## src/rtl/fetch_32_if.sv

```systemverilog
// Instruction-memory read bus between fetch_32 (master) and instruction memory (slave).
// A request is held with a stable address until the memory returns the word with ack.
interface fetch_32_if;
    logic        imem_req_out;
    logic [31:0] imem_addr_out;
    logic        imem_ack_in;
    logic [31:0] imem_data_in;

    modport master (
        output imem_req_out,
        output imem_addr_out,
        input  imem_ack_in,
        input  imem_data_in
    );

    modport slave (
        input  imem_req_out,
        input  imem_addr_out,
        output imem_ack_in,
        output imem_data_in
    );
endinterface

```

## src/rtl/fetch_32.sv

```systemverilog
// Instruction fetch stage: single-outstanding imem reads, prefetch FIFO, registered head to decode.
// Optional FETCH_STALL_CNT_EN adds stall_cnt_out, a saturating count of stalled and bubble cycles.
module fetch_32 #(
    parameter logic [31:0] RESET_PC  = 32'h0000_0000,
    parameter int unsigned BUF_DEPTH = 2
) (
    input  logic        clk_in,
    input  logic        reset_in,
    input  logic        stall_in,
    input  logic        redirect_in,
    input  logic [31:0] redirect_pc_in,
    fetch_32_if.master  imem,
    output logic [31:0] insn_out,
    output logic [31:0] insn_pc_out,
    output logic        insn_valid_out
`ifdef FETCH_STALL_CNT_EN
    ,
    output logic [31:0] stall_cnt_out
`endif
);

    localparam int PTR_W = $clog2(BUF_DEPTH);
    localparam int CNT_W = PTR_W + 1;
    localparam logic [CNT_W-1:0] FULL_CNT = CNT_W'(BUF_DEPTH);

    typedef enum logic [1:0] {S_IDLE, S_REQ, S_DISCARD} state_t;

    state_t           state;
    logic [31:0]      fetch_pc;
    logic [31:0]      target_pc;
    logic [31:0]      buf_insn [BUF_DEPTH];
    logic [31:0]      buf_pc   [BUF_DEPTH];
    logic [PTR_W-1:0] rd_ptr, wr_ptr, rd_ptr_nxt;
    logic [CNT_W-1:0] count, count_nxt;
    logic             push, pop;
    logic [31:0]      head_insn_nxt, head_pc_nxt;

    assign target_pc  = redirect_pc_in & 32'hFFFF_FFFC;
    assign push       = (state == S_REQ) && imem.imem_ack_in && !redirect_in;
    assign pop        = insn_valid_out && !stall_in && !redirect_in;
    assign rd_ptr_nxt = rd_ptr + PTR_W'(1);
    assign count_nxt  = count + CNT_W'(push) - CNT_W'(pop);

    // Next head: the entry behind the popped one, or a bypass of the word arriving now.
    always_comb begin
        // NOTE: defaults first so every path assigns both outputs and no latch is inferred.
        head_insn_nxt = insn_out;
        head_pc_nxt   = insn_pc_out;
        if (pop && count > CNT_W'(1)) begin
            head_insn_nxt = buf_insn[rd_ptr_nxt];
            head_pc_nxt   = buf_pc[rd_ptr_nxt];
        end else if (push && (count == '0 || pop)) begin
            head_insn_nxt = imem.imem_data_in;
            head_pc_nxt   = imem.imem_addr_out;
        end
    end

    // Request FSM; a redirect while a read is in flight waits out the ack in S_DISCARD.
    always_ff @(posedge clk_in or posedge reset_in) begin
        if (reset_in) begin
            state              <= S_IDLE;
            fetch_pc           <= RESET_PC;
            imem.imem_req_out  <= 1'b0;
            imem.imem_addr_out <= 32'h0;
        end else begin
            // NOTE: registered state uses non-blocking assignments so every block sees pre-edge values.
            case (state)
                S_IDLE: begin
                    if (redirect_in) begin
                        fetch_pc <= target_pc;
                    end else if (count < FULL_CNT) begin
                        imem.imem_req_out  <= 1'b1;
                        imem.imem_addr_out <= fetch_pc;
                        state              <= S_REQ;
                    end
                end
                S_REQ: begin
                    if (redirect_in) begin
                        fetch_pc <= target_pc;
                        if (imem.imem_ack_in) begin
                            imem.imem_req_out <= 1'b0;
                            state             <= S_IDLE;
                        end else begin
                            state <= S_DISCARD;
                        end
                    end else if (imem.imem_ack_in) begin
                        imem.imem_req_out <= 1'b0;
                        fetch_pc          <= fetch_pc + 32'd4;
                        state             <= S_IDLE;
                    end
                end
                S_DISCARD: begin
                    if (redirect_in) fetch_pc <= target_pc;
                    if (imem.imem_ack_in) begin
                        imem.imem_req_out <= 1'b0;
                        state             <= S_IDLE;
                    end
                end
                default: begin
                    imem.imem_req_out <= 1'b0;
                    state             <= S_IDLE;
                end
            endcase
        end
    end

    // NOTE: FIFO storage is not reset; count and the valid flag guard every read of it.
    always_ff @(posedge clk_in) begin
        if (push) begin
            buf_insn[wr_ptr] <= imem.imem_data_in;
            buf_pc[wr_ptr]   <= imem.imem_addr_out;
        end
    end

    always_ff @(posedge clk_in or posedge reset_in) begin
        if (reset_in) begin
            rd_ptr         <= '0;
            wr_ptr         <= '0;
            count          <= '0;
            insn_out       <= 32'h0;
            insn_pc_out    <= 32'h0;
            insn_valid_out <= 1'b0;
        end else if (redirect_in) begin
            rd_ptr         <= '0;
            wr_ptr         <= '0;
            count          <= '0;
            insn_valid_out <= 1'b0;
        end else begin
            if (push) wr_ptr <= wr_ptr + PTR_W'(1);
            if (pop)  rd_ptr <= rd_ptr_nxt;
            count          <= count_nxt;
            insn_valid_out <= (count_nxt != '0);
            insn_out       <= head_insn_nxt;
            insn_pc_out    <= head_pc_nxt;
        end
    end

`ifdef FETCH_STALL_CNT_EN
    always_ff @(posedge clk_in or posedge reset_in) begin
        if (reset_in) begin
            stall_cnt_out <= 32'h0;
        end else if ((!insn_valid_out || stall_in) && stall_cnt_out != 32'hFFFF_FFFF) begin
            stall_cnt_out <= stall_cnt_out + 32'd1;
        end
    end
`endif

endmodule
```

## src/flat_wrapper.sv

```systemverilog
// flat-port wrapper written by rule: the top's interface ports become plain ports
module fetch_32_flat 
#(
    parameter logic [31:0] RESET_PC  = 32'h0000_0000,
    parameter int unsigned BUF_DEPTH = 2
)
  (clk_in, reset_in, stall_in, redirect_in, redirect_pc_in, insn_out, insn_pc_out, insn_valid_out, imem_imem_req_out, imem_imem_addr_out, imem_imem_ack_in, imem_imem_data_in);
  fetch_32_if imem_i ();
  input  logic clk_in;
  input  logic reset_in;
  input  logic stall_in;
  input  logic redirect_in;
  input  logic [31:0] redirect_pc_in;
  output logic [31:0] insn_out;
  output logic [31:0] insn_pc_out;
  output logic insn_valid_out;
  output wire logic [$bits(imem_i.imem_req_out)-1:0] imem_imem_req_out;
  output wire logic [$bits(imem_i.imem_addr_out)-1:0] imem_imem_addr_out;
  input wire logic [$bits(imem_i.imem_ack_in)-1:0] imem_imem_ack_in;
  input wire logic [$bits(imem_i.imem_data_in)-1:0] imem_imem_data_in;
  assign imem_imem_req_out = imem_i.imem_req_out;
  assign imem_imem_addr_out = imem_i.imem_addr_out;
  assign imem_i.imem_ack_in = imem_imem_ack_in;
  assign imem_i.imem_data_in = imem_imem_data_in;
  fetch_32 #(.RESET_PC(RESET_PC), .BUF_DEPTH(BUF_DEPTH)) u_core (.clk_in(clk_in), .reset_in(reset_in), .stall_in(stall_in), .redirect_in(redirect_in), .redirect_pc_in(redirect_pc_in), .imem(imem_i), .insn_out(insn_out), .insn_pc_out(insn_pc_out), .insn_valid_out(insn_valid_out));
endmodule
```

## config.mk

```make
export PLATFORM = ihp-sg13g2
export DESIGN_NAME = fetch_32_flat
export DESIGN_NICKNAME = d
export VERILOG_FILES = /design/src/rtl/fetch_32_if.sv /design/src/rtl/fetch_32.sv /design/src/flat_wrapper.sv
export SDC_FILE = /design/constraint.sdc
export NUM_CORES = 1
export LEC_CHECK = 0
export BUFFER_PORTS_ARGS = -buffer_cell sg13g2_buf_2
export CAP_MARGIN = 15
export CELL_PAD_IN_SITES_DETAIL_PLACEMENT = 1
export CELL_PAD_IN_SITES_GLOBAL_PLACEMENT = 1
export CORE_MARGIN = 20
export CORE_UTILIZATION = 52
export DETAILED_ROUTE_END_ITERATION = 10
export PLACE_DENSITY = 0.9
export SYNTH_ARGS = -nofsm -noshare
export SYNTH_HDL_FRONTEND = slang
export SYNTH_SLANG_ARGS = --single-unit
```

## constraint.sdc

```tcl
create_clock -name clk_in -period 6.9 [get_ports clk_in]
set_input_delay 1.38 -clock clk_in [delete_from_list [all_inputs] [get_ports clk_in]]
set_output_delay 1.38 -clock clk_in [all_outputs]
set_load 0.02 [all_outputs]
```

## Word-level counts from Yosys, hierarchy flattened

Memories as Yosys holds them, arrays and structs flattened.
Cells that the tools add are included.

- Memories kept: 2
- Flip-flop bits (word level): 136
- Input port bits: 69
- Output and inout port bits: 98
- RAM bits: 128
- Word-level logic and storage cells: 76

- Magnitude comparators: 2
- Muxes and demuxes: 26
- Equality and inequality tests: 7
- Bitwise gates (word level): 1
- Add/sub/neg operators: 5
- Reductions and logical operators: 23

Memory list:

| name | depth | bits a word | rd ports | clocked after memory_dff | write ports | line | text |
|---|---|---|---|---|---|---|---|
| u_core.buf_insn | 2 | 32 | 1 | 0 | 1 | fetch_32.sv:31 | `logic [31:0] buf_insn [BUF_DEPTH];` |
| u_core.buf_pc | 2 | 32 | 1 | 0 | 1 | fetch_32.sv:32 | `logic [31:0] buf_pc [BUF_DEPTH];` |

Operator list:

| cell | count |
|---|---|
| $mux 32 | 7 |
| $pmux 32 s2 | 1 |
| $add 32x3->32 const B | 1 |
| $mux 2 | 6 |
| $mux 1 | 10 |
| $reduce_bool 2->1 | 5 |
| $reduce_and 3->1 | 3 |
| $logic_and 1x1->1 | 6 |
| $ne 2x1->1 const B | 3 |
| $pmux 2 s3 | 1 |
| $logic_not 2->1 | 2 |
| $reduce_and 2->1 | 2 |
| $reduce_or 2->1 | 2 |
| $ne 3x3->1 const B | 1 |
| $add 1x1->1 const B | 2 |
| $add 2x1->2 | 1 |
| $eq 2x1->1 const B | 1 |
| $eq 2x2->1 const B | 1 |
| $gt 2x1->1 const B | 1 |
| $logic_not 1->1 | 2 |
| $lt 2x2->1 const B | 1 |
| $ne 2x2->1 const B | 1 |
| $pmux 1 s2 | 1 |
| $sub 2x1->2 | 1 |
| 2 further kinds | 2 |

## Logic depth before layout (Yosys ltp)

- Word-level depth: 7
- Mapped depth: 9
- Mapped depth without buffers: 5

## Worst setup path after synthesis

Ideal clock, no wire load.

- Kind: input port to flip-flop
- Start: input port stall_in
- End: register u_core.insn_out[0]
- Stages on the path: 8
- Slack: 4.589 ns
- Arrival: 2.189 ns
- Setup time: 0.122 ns
- Path buffers: 4
- Cells stage by stage: nand2b_1 -> buf_2 -> nor3_1 -> buf_2 -> buf_4 -> buf_1 -> a21oi_1 -> mux2_1

- Word-level cells in the longest chain between the ends: 7
- Elaborated cells on any way between the ends: 9

Ends and longest elaborated chain:

| what | line | text |
|---|---|---|
| start: declaration | flat_wrapper.sv:11 | `input logic stall_in;` |
| $logic_not 1->1 (*) | fetch_32.sv:40 | `assign pop = insn_valid_out && !stall_in && !redirect_in;` |
| $logic_and 1x1->1 (*) (2 in series) | fetch_32.sv:40 |  |
| $logic_or 1x1->1 | fetch_32.sv:52 | `end else if (push && (count == '0 \|\| pop)) begin` |
| $logic_and 1x1->1 | fetch_32.sv:52 |  |
| $reduce_bool 2->1 (no line) | - |  |
| $reduce_and 2->1 (no line) | - |  |
| end signal: assignment | fetch_32.sv:133 | `insn_out <= head_insn_nxt;` |
| end: declaration | fetch_32.sv:13 | `output logic [31:0] insn_out,` |

Every way passes the cells marked *; elsewhere a longest branch is shown, timed or not.
A chain may end at the register's enable or synchronous reset.

## Final worst setup path

- Start: input port imem_imem_ack_in
- End: register u_core.insn_out[24]

- Word-level cells in the longest chain between the ends: 5

Ends and longest elaborated chain:

| what | line | text |
|---|---|---|
| start: declaration | flat_wrapper.sv:19 | `input wire logic [$bits(imem_i.imem_ack_in)-1:0] imem_imem_ack_in;` |
| $logic_and 1x1->1 (2 in series) | fetch_32.sv:39 | `assign push = (state == S_REQ) && imem.imem_ack_in && !redirect_in;` |
| $logic_and 1x1->1 | fetch_32.sv:52 |  |
| $reduce_bool 2->1 (no line) | - |  |
| $reduce_and 2->1 (no line) | - |  |

Every way passes these cells.

==> flow_results.xml <==
<?xml version="1.0" encoding="UTF-8"?>
<metrics>
  <group name="status">
    <metric name="outcome" unit="">finished clean</metric>
  </group>
  <group name="sta">
    <metric name="period_needed" unit="ns">3.166</metric>
    <metric name="finClkSkew" unit="ns">0.01365</metric>
    <metric name="number_of_max_fanout_violations_in_the_final_report" unit="">0</metric>
    <metric name="timing.max_slew.rel_slack" unit="%">81.12</metric>
    <metric name="final-max-slew-violation-count" unit="">0</metric>
    <metric name="unrepaired_setup_endpoints_after_global_routing" unit="">no</metric>
    <metric name="fmax" unit="MHz">315.9</metric>
    <metric name="fin_setup_tns" unit="ns">0</metric>
    <metric name="setup_viol_count_final" unit="">0</metric>
    <metric name="tightestPinTransition" unit="ns">0.4735</metric>
    <metric name="final.period_utilization" unit="%">45.88</metric>
    <metric name="least_setup_slack_across_all_paths_after_layout" unit="ns">3.734</metric>
    <metric name="report.final.hold_viol_count" unit="">0</metric>
  </group>
  <group name="floorplan">
    <metric name="initial_core_utilization" unit="%">53.45</metric>
    <metric name="tap_cells" unit="">0</metric>
    <metric name="die_area" unit="µm²">60360</metric>
    <metric name="pin_count" unit="">167</metric>
    <metric name="placeableCoreArea" unit="µm²">41160</metric>
    <metric name="chipHeight" unit="µm">245.7</metric>
    <metric name="chipWidth" unit="µm">245.7</metric>
    <metric name="fp-row-count" unit="">53</metric>
  </group>
  <group name="power">
    <metric name="cellLeakagePower" unit="nW">990.8</metric>
    <metric name="p_total" unit="mW">5.477</metric>
    <metric name="power_density" unit="nW/µm²">212.5</metric>
    <metric name="power.ir.vdd_worst" unit="mV">1.846</metric>
  </group>
  <group name="detailed_routing">
    <metric name="dr_total_vias" unit="">8620</metric>
    <metric name="postRouteWirelength" unit="mm">44.12</metric>
    <metric name="pre_repair_dr_iteration_count" unit="">5</metric>
    <metric name="routed_wire_length_per_instance" unit="µm">31.24</metric>
    <metric name="vias_per_cell" unit="">6.105</metric>
    <metric name="ant_nets" unit="">0</metric>
    <metric name="detail_route.drc_violations" unit="">0</metric>
    <metric name="1st_iter_drt_viols" unit="">446</metric>
  </group>
  <group name="synthesis">
    <metric name="netlist_area" unit="µm²">22000</metric>
    <metric name="synthesized_flop_and_latch_total" unit="">254</metric>
    <metric name="synth_cell_types" unit="">33</metric>
    <metric name="primary_ff_master_synth" unit="">sg13g2_dfrbpq_1</metric>
    <metric name="synthesis.area_per_instance" unit="µm²">20.69</metric>
    <metric name="ys_seq_area_share" unit="%">56.57</metric>
    <metric name="yosys_warnings" unit="">1</metric>
    <metric name="post_synth_inst_count" unit="">1063</metric>
  </group>
  <group name="cells_and_area">
    <metric name="mostFrequentLayoutCell" unit="">sg13g2_dfrbpq_1</metric>
    <metric name="nFillCells" unit="">2477</metric>
    <metric name="layout_common_cells" unit="">sg13g2_dfrbpq_1, sg13g2_mux2_1, sg13g2_buf_2, sg13g2_a21oi_1, sg13g2_tiehi</metric>
    <metric name="post-route-util" unit="%">62.63</metric>
    <metric name="regArea" unit="µm²">12440</metric>
    <metric name="count_of_antenna_diodes_in_the_layout" unit="">0</metric>
    <metric name="layout-drive-gt1-share" unit="%">14.73</metric>
    <metric name="layout.cell_area.non_filler" unit="µm²">25780</metric>
    <metric name="net_count_reported_at_finish" unit="">1482</metric>
    <metric name="layout-area-overhead-vs-synth" unit="%">17.19</metric>
    <metric name="total_area_of_multi_input_combinational_cells" unit="µm²">8359</metric>
  </group>
  <group name="worst_setup_path">
    <metric name="crit_path_cell_trace" unit="">buf_2 &gt; inv_1 &gt; nor3_2 &gt; o21ai_1 &gt; buf_1 &gt; buf_1 &gt; buf_1 &gt; buf_1 &gt; mux2_1</metric>
    <metric name="timing.critical_path.buf_inv" unit="">6</metric>
    <metric name="critical_path.max_stage_delay" unit="ns">0.40</metric>
    <metric name="critPathSlowestCell" unit="">sg13g2_o21ai_1</metric>
    <metric name="max_fo_critical_path" unit="">8</metric>
    <metric name="cpLargestDelayFamily" unit="">buffers and inverters</metric>
    <metric name="worst_ep_required_time" unit="ns">7.07</metric>
    <metric name="critical_path_endpoint_category" unit="">flip-flop</metric>
    <metric name="critPathMostFrequentCell" unit="">sg13g2_buf_1</metric>
    <metric name="cp.arrival" unit="ns">3.33</metric>
    <metric name="timing.critical_path.from_type" unit="">input port</metric>
    <metric name="timing_worst_setup_path_type" unit="">input port to flip-flop</metric>
  </group>
  <group name="clock_network">
    <metric name="inserted_clock_buffers" unit="">41</metric>
    <metric name="cts_sinks" unit="">254</metric>
    <metric name="postcts_setup_bufs" unit="">0</metric>
    <metric name="worst_skew_pair.late_latency" unit="ns">0.29</metric>
    <metric name="hold_buffers" unit="">0</metric>
    <metric name="htreeDepth" unit="">3</metric>
    <metric name="cts.root.buffer_cell" unit="">sg13g2_buf_8</metric>
    <metric name="clock_path_buffers" unit="">3</metric>
    <metric name="cts_tree" unit="">done</metric>
    <metric name="total_of_cells_resized_after_clock_tree_synthesis" unit="">0</metric>
    <metric name="clk_pin_slew_worst_paths" unit="ns">0.02</metric>
  </group>
  <group name="placed_design">
    <metric name="buffer_ports.inserted" unit="">160</metric>
    <metric name="post-place-ws" unit="ns">3.450</metric>
    <metric name="post_dp_cell_area" unit="µm²">24110</metric>
    <metric name="place_hpwl" unit="mm">33.54</metric>
    <metric name="gp_congestion" unit="">0.5591</metric>
  </group>
  <group name="global_routing">
    <metric name="global_route.usage.total" unit="%">9.549</metric>
    <metric name="antenna_found_initial" unit="">0</metric>
    <metric name="grt_overflow" unit="">0</metric>
    <metric name="grt_start_max_net_pins" unit="">9</metric>
    <metric name="via_count_of_the_first_global_routing_pass" unit="">9320</metric>
    <metric name="grt_pass1_wl" unit="mm">68.36</metric>
  </group>
  <group name="hold_path">
    <metric name="min_path_type" unit="">flip-flop to flip-flop</metric>
  </group>
  <group name="flow_run">
    <metric name="maxCapViolations" unit="">0</metric>
  </group>
</metrics>
-- cells by family after synthesis --
| logic type | synth area share [%] |
|---|---|
| muxes | 17.82 |
| and+or+nand+nor | 11.08 |
| buffers and inverters | 5.370 |
| xor gates and xnor gates | 0.1980 |
| AOI/OAI and AO/OA | 8.907 |
| DFF | 56.57 |
| other | 0.06599 |
-- cells in the mapped netlist (2+ instances only) --
| master | instances | area [µm²] |
|---|---|---|
| sg13g2_inv_1 | 18 | 97.98 |
| sg13g2_xnor2_1 | 2 | 29.03 |
| sg13g2_a21o_1 | 8 | 101.6 |
| sg13g2_mux2_1 | 216 | 3919 |
| sg13g2_buf_8 | 15 | 353.8 |
| sg13g2_and2_1 | 8 | 72.58 |
| sg13g2_nand4_1 | 13 | 141.5 |
| sg13g2_and4_1 | 5 | 72.58 |
| sg13g2_nor4_1 | 4 | 43.55 |
| sg13g2_nand2_1 | 19 | 137.9 |
| sg13g2_buf_1 | 42 | 304.8 |
| sg13g2_buf_4 | 18 | 261.3 |
| sg13g2_nor3_1 | 16 | 145.2 |
| sg13g2_nor3_2 | 3 | 48.99 |
| sg13g2_a22oi_1 | 8 | 86.79 |
| sg13g2_nor2b_1 | 65 | 589.7 |
| sg13g2_and3_1 | 9 | 114.3 |
| sg13g2_or3_1 | 2 | 25.40 |
| sg13g2_dfrbpq_1 | 254 | 12440 |
| sg13g2_a221oi_1 | 12 | 174.2 |
| sg13g2_a21oi_1 | 142 | 1288 |
| sg13g2_nor2_1 | 93 | 675.0 |
| sg13g2_nand3_1 | 16 | 145.2 |
| sg13g2_buf_2 | 18 | 163.3 |
| sg13g2_nor4_2 | 2 | 43.55 |
| sg13g2_nand3b_1 | 3 | 38.10 |
| sg13g2_nand2b_1 | 13 | 117.9 |
| sg13g2_o21ai_1 | 34 | 308.4 |
-- routing by layer --
| layer | up-vias | routed length, µm | track usage [%] | part of all wire (%) |
|---|---|---|---|---|
| Metal5 | - | 0 | 0 | 0 |
| Metal4 | 0 | 679 | 0 | 1.5 |
| Metal3 | 98 | 18770 | 14.53 | 43 |
| Metal2 | 4027 | 24660 | 24.76 | 56 |
| Metal1 | 4495 | - | - | - |
-- worst min-delay path: stages (launching register included) --
cell and delay (ns):
sg13g2_dfrbpq_1 0.20, sg13g2_a21oi_1 0.05, sg13g2_a21oi_1 0.03
-- cell type report --
class                      instances  area share, %
multi-input combinational        696          32.43
sequential                       254          48.27
clock buffer                      41          6.454
clock inverter                     1        0.02815
inverter                          18         0.3801
timing repair buffer             274          8.840
tie                              128          3.604
-- through the flow --
| step | hold WS [ns] | std cells |
|---|---|---|
| 3_5_place_dp | 0.3090 | 1370 |
| 4_1_cts | 0.3171 | 1412 |
| 6_report | 0.3114 | 1412 |
| 5_1_grt | 0.3238 | 1412 |
| 2_1_floorplan | 0.2800 | 1189 |
| 3_3_place_gp | 0.3005 | 1370 |
-- registers in the layout, summed over array words and instances, names as in the netlist --
signal                     flops
u_core.buf_insn               64
u_core.buf_pc                 60
u_core.insn_out               32
u_core.fetch_pc               30
u_core.imem.imem_addr_out     30
u_core.insn_pc_out            30
u_core.count                   2
u_core.state                   2
u_core.imem.imem_req_out       1
u_core.insn_valid_out          1
u_core.rd_ptr                  1
u_core.wr_ptr                  1
-- path summary, 6_finish.rpt --
check                      slack [ns]  cells past startpoint                            start                              end
max                              3.73                      9                 imem_imem_ack_in  u_core.insn_out[24]$_DFFE_PP0P_
min                              0.31                      2  u_core.fetch_pc[11]$_DFFE_PP0P_  u_core.fetch_pc[11]$_DFFE_PP0P_
max reg2reg                      4.51                      8      u_core.state[1]$_DFFE_PP0P_  u_core.insn_out[24]$_DFFE_PP0P_
min reg2reg                      0.31                      2  u_core.fetch_pc[11]$_DFFE_PP0P_  u_core.fetch_pc[11]$_DFFE_PP0P_
max in group asynchronous        4.24                      8                         reset_in  u_core.fetch_pc[23]$_DFFE_PP0P_
min in group asynchronous        1.56                      3                         reset_in   u_core.insn_out[5]$_DFFE_PP0P_
-- power breakdown --
group          internal, mW  switching (mW)
logic                 0.590           0.569
clock network         0.769           0.420
registers              2.82           0.309
total                  4.18            1.30
(Power assumes the default switching activity.)
